File: src/rtl/hamming_pkg.sv
// rtl/hamming_pkg.sv - shared constants and helpers for the Hamming channel injector
package hamming_pkg;

    localparam logic [1:0]  MODE_PASS   = 2'd0;
    localparam logic [1:0]  MODE_SINGLE = 2'd1;
    localparam logic [1:0]  MODE_DOUBLE = 2'd2;
    localparam logic [1:0]  MODE_RANDOM = 2'd3;

    // Taps 16,14,13,11 expressed as bit positions 15,13,12,10
    localparam logic [15:0] LFSR_TAPS         = 16'hB400;
    localparam logic [15:0] LFSR_SEED_DEFAULT = 16'hACE1;

    function automatic logic [15:0] lfsr_step(input logic [15:0] q);
        return {q[14:0], ^(q & LFSR_TAPS)};
    endfunction

    function automatic logic [7:0] bit_mask(input logic [2:0] pos);
        return 8'd1 << pos;
    endfunction

endpackage

File: src/rtl/hamming_lfsr16.sv
// rtl/hamming_lfsr16.sv - 16-bit Fibonacci LFSR with seed load and zero-seed substitution
module hamming_lfsr16
    import hamming_pkg::*;
#(
    parameter logic [15:0] SEED = LFSR_SEED_DEFAULT
) (
    input  logic        clk,
    input  logic        rst_n,
    input  logic        adv,
    input  logic        load,
    input  logic [15:0] seed,
    output logic [15:0] q
);

    // A zero state would lock the register, so a zero seed falls back to SEED
    always_ff @(posedge clk or negedge rst_n) begin
        if (!rst_n) begin
            q <= SEED;
        end else if (load) begin
            q <= (seed == 16'h0000) ? SEED : seed;
        end else if (adv) begin
            q <= lfsr_step(q);
        end
    end

endmodule

File: src/rtl/hamming_channel_injector.sv
// rtl/hamming_channel_injector.sv - applies a controlled bit-flip mask to Hamming(8,4) codewords
module hamming_channel_injector
    import hamming_pkg::*;
#(
    parameter logic [15:0] SEED_DEFAULT = LFSR_SEED_DEFAULT,
    parameter int unsigned CNT_W        = 16
) (
    input  logic             clk,
    input  logic             rst_n,
    input  logic [1:0]       cfg_mode,
    input  logic [2:0]       cfg_bit_a,
    input  logic [2:0]       cfg_bit_b,
    input  logic [3:0]       cfg_rate,
    input  logic             seed_load,
    input  logic [15:0]      seed,
    input  logic             in_valid,
    output logic             in_ready,
    input  logic [7:0]       in_code,
    output logic             out_valid,
    input  logic             out_ready,
    output logic [7:0]       out_code,
    output logic [7:0]       out_err_mask,
    input  logic             clr_count,
    output logic [CNT_W-1:0] inj_count
);

    localparam logic [0:0] ST_EMPTY = 1'b0;
    localparam logic [0:0] ST_FULL  = 1'b1;

    logic [0:0]       state_q;
    logic [0:0]       state_d;
    logic             accept;
    logic [15:0]      lfsr_q;
    logic             lfsr_unused;
    logic             rnd_hit;
    logic [7:0]       mask;
    logic [CNT_W-1:0] cnt_q;

    assign out_valid = (state_q == ST_FULL);
    assign in_ready  = !out_valid || out_ready;
    assign accept    = in_valid && in_ready;
    assign inj_count = cnt_q;

    hamming_lfsr16 #(
        .SEED (SEED_DEFAULT)
    ) u_lfsr (
        .clk   (clk),
        .rst_n (rst_n),
        .adv   (accept),
        .load  (seed_load),
        .seed  (seed),
        .q     (lfsr_q)
    );

    assign lfsr_unused = ^lfsr_q[15:7];

    // Rate 15 must always hit, but lfsr[3:0] < 15 misses when the nibble is 15
    assign rnd_hit = (cfg_rate == 4'hF) || (lfsr_q[3:0] < cfg_rate);

    always_comb begin
        mask = 8'h00;
        case (cfg_mode)
            MODE_SINGLE: mask = bit_mask(cfg_bit_a);
            MODE_DOUBLE: begin
                if (cfg_bit_a == cfg_bit_b) begin
                    mask = bit_mask(cfg_bit_a) | bit_mask(cfg_bit_a + 3'd1);
                end else begin
                    mask = bit_mask(cfg_bit_a) | bit_mask(cfg_bit_b);
                end
            end
            MODE_RANDOM: begin
                if (rnd_hit) begin
                    mask = bit_mask(lfsr_q[6:4]);
                end
            end
            default: mask = 8'h00;
        endcase
    end

    always_comb begin
        state_d = state_q;
        case (state_q)
            ST_EMPTY: if (in_valid) state_d = ST_FULL;
            ST_FULL:  if (out_ready && !in_valid) state_d = ST_EMPTY;
            default:  state_d = ST_EMPTY;
        endcase
    end

    always_ff @(posedge clk or negedge rst_n) begin
        if (!rst_n) begin
            state_q <= ST_EMPTY;
        end else begin
            state_q <= state_d;
        end
    end

    // Data registers only load on accept, so a stalled word and late config edits cannot disturb it
    always_ff @(posedge clk or negedge rst_n) begin
        if (!rst_n) begin
            out_code     <= 8'h00;
            out_err_mask <= 8'h00;
        end else if (accept) begin
            out_code     <= in_code ^ mask;
            out_err_mask <= mask;
        end
    end

    always_ff @(posedge clk or negedge rst_n) begin
        if (!rst_n) begin
            cnt_q <= '0;
        end else if (clr_count) begin
            cnt_q <= '0;
        end else if (accept && (mask != 8'h00) && (cnt_q != {CNT_W{1'b1}})) begin
            cnt_q <= cnt_q + 1'b1;
        end
    end

endmodule

File: config.mk
export PLATFORM = ihp-sg13g2
export DESIGN_NAME = hamming_channel_injector
export DESIGN_NICKNAME = d
export VERILOG_FILES = /design/src/rtl/hamming_pkg.sv /design/src/rtl/hamming_lfsr16.sv /design/src/rtl/hamming_channel_injector.sv
export SDC_FILE = /design/constraint.sdc
export NUM_CORES = 1
export LEC_CHECK = 0
export ABC_AREA = 1
export BUFFER_PORTS_ARGS = -buffer_cell sg13g2_buf_2
export CAP_MARGIN = 20
export CORE_MARGIN = 30
export CORE_UTILIZATION = 30
export CTS_CLUSTER_SIZE = 8
export DETAILED_ROUTE_END_ITERATION = 7
export PLACE_DENSITY = 0.46
export SLEW_MARGIN = 15
export SYNTH_ARGS = -nofsm -noshare
export SYNTH_HDL_FRONTEND = slang
export SYNTH_SLANG_ARGS = --single-unit
File: constraint.sdc
create_clock -name clk -period 2.1 [get_ports clk]
set_input_delay 0.21 -clock clk [delete_from_list [all_inputs] [get_ports clk]]
set_output_delay 0.21 -clock clk [all_outputs]
set_load 0.005 [all_outputs]
# Word level (Yosys, flattened, before mapping)
# Cells that the tools add are included.
# totals
register_bits	49
inputBits	42
word_cells	46
# classes
add_sub_neg	2
n_lt_le_gt_ge	1
eq_ne	6
shift	4
n_mux	11
bitwise_logic	4
reduce_logical	13
# op_table
operator	n
$mux W16	5
$shl A1 B3 Y8 const A	4
$pmux W8 S3	1
$add A16 B1 Y16 const B	1
$logic_not A16 Y1	1
$mux W8	2
$ne A16 B16 Y1 const B	1
$or A8 B8 Y8	2
$reduce_xor A16 Y1	1
$reduce_bool A8 Y1	1
$xor A8 B8 Y8	1
$eq A2 B2 Y1 const B	2
$eq A4 B4 Y1 const B	1
$logic_and A1 B1 Y1	4
$lt A4 B4 Y1	1
$reduce_bool A2 Y1	2
$add A3 B1 Y3 const B	1
$eq A3 B3 Y1	1
$eq A2 B1 Y1 const B	1
$logic_not A1 Y1	2
$logic_or A1 B1 Y1	2
$mux W1	2
$pmux W1 S2	1
$not A1 Y1	1

# Logic depth before layout (Yosys ltp)
# Gate-level depths: netlist (run 1).
# logic_depth
word_depth	10
ltp_mapped	19

# Hierarchy
# A second synthesis (run 1) with hierarchy kept.
# hier_totals
cells_unflattened	422
hier_area_um2	5751.6
# by_module_without_submodules
module	n_inst	cells_per_inst	area_per_inst_um2	seq_area_each_um2
hamming_channel_injector	1	305	4064.3	1616.6
hamming_lfsr16	1	117	1687.4	783.8

# Worst setup path after synthesis (run 1)
# No wires, ideal clock.
# synth_path
path_kind	reg-to-reg
start	reg cnt_q[0], in the netlist inj_count[0]
end	reg cnt_q[10], in the netlist inj_count[10]
setup_time_ns	0.118
arrival_ns	1.548
t_required_ns	1.982
path_slack_ns	0.434
stages_incl_launch_ff	16
path_buffers	2
path_cell_list	dfrbpq_1 > nand3_1 > nor2b_2 > nand4_1 > nor2b_2 > nand2_2 > nor2b_2 > nand3_1 > nor3_2 > nand3_1 > nand3_1 > buf_4 > nand2_2 > buf_8 > nand2_2 > nand2_2
# synth_between
elab_chain_cells	3
# synth_rtl
item	line	text
start, declared	hamming_channel_injector.sv:37	logic [CNT_W-1:0] cnt_q;
start signal, assigned	hamming_channel_injector.sv:114	cnt_q <= cnt_q + 1'b1;
$add A16 B1 Y16 or $ne A16 B16 Y1 (tied branches)	hamming_channel_injector.sv:114, hamming_channel_injector.sv:113	
$mux W16 or $logic_and A1 B1 Y1 (tied branches)	hamming_channel_injector.sv:113	end else if (accept && (mask != 8'h00) && (cnt_q != {CNT_W{1'b1}})) begin
$mux W16 or $reduce_bool A2 Y1 (tied branches)	--	
# Parallel ways exist; a longest one is shown, timed or not. The select of a mux whose other input is x is not followed.
# A chain may end at the register's enable or synchronous reset.

# Final worst setup path (run 1)
# layout_path
start	reg cnt_q[2], in the netlist inj_count[2]
end	reg cnt_q[1], in the netlist inj_count[1]
# layout_between
elab_chain_cells	3
# layout_rtl
item	line
$ne A16 B16 Y1	hamming_channel_injector.sv:113
$logic_and A1 B1 Y1	hamming_channel_injector.sv:113
$reduce_bool A2 Y1 (no line)	--
# Every way passes these cells.

==> metrics.yaml, run 1 <==
critical_path:
  crit_top_cell: "nand3_1"
  critPathRequiredTime_ns: 2.22
  critPathMaxStageDelay_ns: 0.22
  path_max_fanout: 8
  reg2reg_from: "inj_count[2]"
  cp_cell_sequence: "nand3_1 > nor2b_2 > nand4_1 > nor2b_2 > nand2_2 > nor2b_2 > nand3_1 > nor3_2 > nand3_1 > nand3_1 > nand2_2 > buf_2 > nand2_1 > nand2_1"
  rrSetupSlack_ns: 0.28
  crit_type: "reg2reg"
  reg2reg_depth: 14
  cp.arrival_ns: 1.94
  end_kind: "register"
  cp_slowest_cell: "dfrbpq_1"
  crit_path_start_kind: "register"
  r2r_end: "inj_count[1]"
status:
  status: "complete, no violations"
synthesis:
  synthTopCellsByCount: "nand2_1 (60), nor2_1 (55), dfrbpq_1 (49), nand3_1 (37), inv_1 (36)"
  yosysMostFrequentCell: "nand2_1"
  ys_warn_count: 1
  synth.top_cell.area_share: 0.4374
  synthTopCellsByArea: "dfrbpq_1 (44%), nand2_1 (7.9%), nor2_1 (7.3%)"
  syn-cell-area_mm2: 0.005489
  ys.flop_type: "dfrbpq_1"
  mappedNetlistNets: 439
  yosysSeqAreaShare: 0.4374
  synth_cell_type_count: 28
  synth_seq_cells: 49
  yosys.area.top_type: "dfrbpq_1"
  synth.avg_cell_area_um2: 13.83
  synth_cells: 397
floorplanning:
  io_pins: 76
  rows: 35
  coreArea_mm2: 0.01784
  start_util: 0.3076
  dieArea_mm2: 0.03813
  die-width_um: 195.3
  die_h_um: 195.3
  n_tap_cell: 0
global_routing:
  antenna_found_initial: 0
  track_usage: 0.04448
  grt_overflow: 0
  grt_start_max_net_pins: 9
  grt_pass1_wl_mm: 19.56
  grt_pass1_vias: 3042
hold_path:
  hold_start: "in_valid"
  holdPathStages: 2
  min_path_type: "in2reg"
  holdPathEnd: "out_valid"
timing:
  fin_setup_tns_ns: 0
  worst_pin_slew_ns: 0.3119
  fmax_mhz: 548.8
  fin_crit_ns: 1.822
  hold_viol_final: 0
  grt_setup_unrepaired: "no"
  holdWs_ns: 0.1440
  post-route-period-util: 0.8677
  drv_slew: 0
  drv_fanout: 0
  fin_skew_ns: 0.005945
  relSlewSlack: 0.8756
  setup_viol: 0
final_layout:
  area_delta_synth_final_pct: 17.26
  fin_nets: 546
  n_antenna_cell: 0
  drive_above_1_share: 0.2397
placed_design:
  gp_congestion: 0.5432
  io_buffers: 75
  dp_hpwl_mm: 10.53
clocking:
  htreeDepth: 3
  path_clk_slew_ns: 0.05
  cts_max_path_buffers: 2
  cts_root_buf: "buf_4"
  insertion_delay_ns: 0.24
  cts.hold.buffers_added: 0
  cts_sinks: 49
  cts_buffers: 9
  cts_tree: "done"
drt:
  first_pass_iters: 4
  route.detailed.drc: 0
  drt_iter0_drc: 110
  wl_per_cell_um: 25.12
  wirelength_mm: 12.79
  drtAntennaViolNets: 0
  viasPerCell: 5.544
  vias: 2822
power:
  ir_drop_mv: 3.148
  power_density_mw_per_mm2: 331.3
  power_mw: 2.132
  power_leakage_nw: 730.7
run:
  maxCapViolCount: 0
==> report_power, final <==
group	switching (mW)	internal, mW	total (mW)
logic	0.191	0.149	0.340
clock network	0.223	0.168	0.392
registers	0.0386	1.36	1.40
total	0.452	1.68	2.13
==> layout by cell type (no fill, tap or decap), types with 9 or more instances in the layout <==
master and n:
dfrbpq_1 49, nand3_1 37, inv_1 43, nand2_2 25, nand2_1 60, a22oi_1 13
nor2_1 55, buf_1 32, xor2_1 11, a21oi_1 29, buf_2 77, nor3_1 13
buf_4 9, nand2b_1 9
==> critical path: cells and delay by family (launching register included) <==
family / cells / cell delay [ns]
DFF: 1 / 0.22
buffers and inverters: 1 / 0.14
and+or+nand+nor: 13 / 1.35
==> timing repair <==
item                       4_1_cts  5_1_grt
gates resized for setup          0        0
setup endpoints to repair        0       15
setup buffers                    0        4
==> cell type report <==
| cell class | count | area (µm²) |
|---|---|---|
| clock buffers | 9 | 130.6 |
| clock inverters | 7 | 38.10 |
| fillers | 1217 | 11410 |
| multi-input cells | 296 | 2702 |
| repair buffers | 110 | 954.4 |
| inverters | 38 | 210.5 |
| flip-flops and latches | 49 | 2400 |
==> cells by family (layout without fill, tap and decap cells) <==
logic type	count (synthesis)	after routing	share of synthesized area
AO/OA/AOI/OAI	50	50	0.08785
XOR/XNOR	17	17	0.04496
buffers and inverters	52	164	0.07042
flip-flops	49	49	0.4374
multiplexers	1	1	0.003306
AND/OR/NAND/NOR	228	228	0.3561
==> flip-flops by register name (all words and copies together), names as in the netlist <==
signal / flops
u_lfsr.q: 16
out_valid: 1
out_err_mask: 8
inj_count: 16
out_code: 8
==> worst max-delay path by stage <==
stage | endpoint | from | cells after the start | slack, ns
after global placement | inj_count[3] | cfg_bit_a[1] | 16 | 0.13
after detailed placement | inj_count[1] | cfg_bit_a[1] | 16 | 0.03
final | inj_count[1] | inj_count[2] | 14 | 0.28
after CTS | inj_count[1] | inj_count[2] | 14 | 0.15
after global routing | inj_count[1] | inj_count[2] | 14 | 0.03
after floorplan | inj_count[10] | inj_count[0] | 15 | 0.43
==> through the flow <==
step / worst slack, ns / util / cells / instance area (µm²)
after global routing: 0.02568 / 0.3607 / 509 / 6436
final: 0.2778 / 0.3607 / 509 / 6436
after CTS: 0.1510 / 0.3590 / 505 / 6407
after floorplan: 0.4343 / - / 397 / 5489
after global placement: 0.1278 / 0.3496 / 489 / 6238
after detailed placement: 0.03347 / 0.3496 / 489 / 6238
==> routing by layer <==
metal / wire length (µm) / up-vias / track usage
Metal1: - / 1562 / -
Metal4: 73 / 0 / 0
Metal2: 6458 / 1240 / 0.1004
Metal5: 0 / - / 0
Metal3: 6256 / 20 / 0.07945
(Power assumes the default switching activity.)
==> inputs of run 2 (changes only) <==
Settings changed: REMOVE_ABC_BUFFERS from default to 1.
==> run 2 against run 1 <==
Sequential cell count unchanged. Design area decreased by 0.34%. Largest cell class unchanged. First-iteration DRC count decreased by 8.2%. Non-clock buffer count decreased by 6. Critical path depth unchanged. Via count decreased by 0.60%. Routed wire length increased by 0.95%. Worst hold slack got worse by 0.0055 ns. Register-to-register slack about the same. Clock power about the same.
==> metrics.yaml, run 2 (synthesized netlist as in run 1, its figures left out) <==
hold_path:
  holdPathStages: 2  # unchanged
  min_path_type: "in2reg"  # unchanged
timing:
  fin_skew_ns: 0.009290  # was 0.005945 ns
  post-route-period-util: 0.8727  # was 0.8677
  setup_viol: 0  # unchanged
  grt_setup_unrepaired: "no"  # unchanged
  drv_fanout: 0  # unchanged
  fin_setup_tns_ns: 0  # unchanged
  fin_crit_ns: 1.833  # was 1.822 ns
  drv_slew: 0  # unchanged
  fmax_mhz: 545.7  # was 548.8 MHz
  relSlewSlack: 0.8672  # was 0.8756
  hold_viol_final: 0  # unchanged
  worst_pin_slew_ns: 0.3330  # was 0.3119 ns
drt:
  drtAntennaViolNets: 0  # unchanged
  first_pass_iters: 4  # unchanged
  wl_per_cell_um: 25.67  # was 25.12 µm
  wirelength_mm: 12.91  # was 12.79 mm
  viasPerCell: 5.577  # was 5.544
  drt_iter0_drc: 101  # was 110
  vias: 2805  # was 2822
  route.detailed.drc: 0  # unchanged
global_routing:
  busiest_layer: "Metal2"  # unchanged
  grt_pass1_wl_mm: 19.84  # was 19.56 mm
  grt_start_max_net_pins: 9  # unchanged
  track_usage: 0.04563  # was 0.04448
  grt_pass1_vias: 2980  # was 3042
  grt_overflow: 0  # unchanged
  use_metal4: 0  # unchanged
  metal2_usage: 0.1068  # was 0.1004
  antenna_found_initial: 0  # unchanged
  grt.metal3_usage: 0.07856  # was 0.07945
clocking:
  cts.hold.buffers_added: 0  # unchanged
  cts_sinks: 49  # unchanged
  path_clk_slew_ns: 0.05  # about the same
  cts_root_buf: "buf_4"  # unchanged
  cts_max_path_buffers: 2  # unchanged
  cts_tree: "done"  # unchanged
  insertion_delay_ns: 0.24  # about the same
  ctsResizeCount: 0  # unchanged
  htreeDepth: 3  # unchanged
  postCtsSetupBuffers: 0  # unchanged
  cts_buffers: 9  # unchanged
final_layout:
  layout_commonest_cell: "buf_2"  # unchanged
  final_area_mm2: 0.006414  # was 0.006436 mm²
  drive_above_1_share: 0.2445  # was 0.2397
  stdcell_count: 503  # was 509
  n_antenna_cell: 0  # unchanged
  multi_input_area_mm2: 0.002702  # unchanged
  fin_nets: 540  # was 546
  area_delta_synth_final_pct: 16.86  # was 17.26%
  layout_common_cells: "buf_2 (76), nand2_1 (60), nor2_1 (55)"  # was buf_2 (77), nand2_1 (60), nor2_1 (55)
  regArea_mm2: 0.002400  # unchanged
  fillers: 1225  # was 1217
critical_path:
  crit_path_start: "inj_count[0]"  # was inj_count[2]
  crit_path_start_kind: "register"  # unchanged
  cp.arrival_ns: 1.96  # was 1.94 ns
  path_max_fanout: 6  # was 8
  rrSetupSlack_ns: 0.27  # was 0.28 ns
  critPathRequiredTime_ns: 2.23  # was 2.22 ns
  end_kind: "register"  # unchanged
  r2r_end: "inj_count[11]"  # was inj_count[1]
  reg2reg_from: "inj_count[0]"  # was inj_count[2]
  crit_path_end: "inj_count[11]"  # was inj_count[1]
  reg2reg_depth: 14  # unchanged
  crit_type: "reg2reg"  # unchanged
status:
  status: "complete, no violations"  # unchanged
run:
  maxCapViolCount: 0  # unchanged
floorplanning:
  dieArea_mm2: 0.03813  # unchanged
  coreArea_mm2: 0.01784  # unchanged
  die-width_um: 195.3  # unchanged
  start_util: 0.3076  # unchanged
  die_h_um: 195.3  # unchanged
  rows: 35  # unchanged
  n_tap_cell: 0  # unchanged
  io_pins: 76  # unchanged
placed_design:
  dp_hpwl_mm: 10.61  # was 10.53 mm
  io_buffers: 75  # unchanged
  dp_cells: 487  # was 489
  gp_congestion: 0.5294  # was 0.5432
  place_area_mm2: 0.006245  # was 0.006238 mm²
power:
  ir_drop_mv: 2.556  # was 3.148 mV
  power_leakage_nw: 731.1  # was 730.7 nW
  power_density_mw_per_mm2: 333.1  # was 331.3 mW/mm²
-- run 2: through the flow --
stage	worst slack, ns	utilization	power [mW]	hold slack [ns]
after CTS	0.2291	0.3594	2.166	0.1204
after floorplan	0.1981	-	1.583	0.2581
after global placement	0.2407	0.3500	1.765	0.2866
after global routing	0.02303	0.3594	2.240	0.1025
after detailed placement	0.1645	0.3500	1.768	0.2840
final	0.2674	0.3594	2.136	0.1385
-- run 2: critical path, stage by stage, from the launching register on --
cell and delay (ns):
dfrbpq_1 0.24, nand3_1 0.14, nor2b_2 0.11, nand4_1 0.16
nor2b_2 0.11, nand2_2 0.07, nor2b_2 0.09, nand3_1 0.16
nor3_2 0.12, nand3_1 0.09, nand3_1 0.10, nand2_2 0.11
buf_2 0.14, nand2_2 0.04, nand2_2 0.04
-- run 2: worst min path at each step --
stage,startpoint,to,slack (ns)
after floorplan,u_lfsr.q[7],u_lfsr.q[8],0.26
after global placement,u_lfsr.q[14],u_lfsr.q[14],0.29
after detailed placement,u_lfsr.q[14],u_lfsr.q[14],0.28
after CTS,in_valid,out_valid,0.12
after global routing,in_valid,out_valid,0.10
final,in_valid,out_valid,0.14
-- run 2: area by class of cell --
cell class                 instances  area share
multi-input combinational        296      0.4212
sequential                        49      0.3743
timing repair buffer             104      0.1454
clock inverter                     7    0.005941
clock buffer                       9     0.02037
inverter                          38     0.03281
-- run 2: metal layers --
metal,vias to the layer above,routed length [µm],share of wire
Metal1,1544,-,-
Metal2,1253,6674,0.52
Metal3,8,6205,0.48
Metal4,0,30,0.0023
Metal5,-,0,0
-- run 2: power by group --
part / switching (mW) / internal (mW)
Clock: 0.224 / 0.168
Sequential: 0.0430 / 1.36
Combinational: 0.189 / 0.149
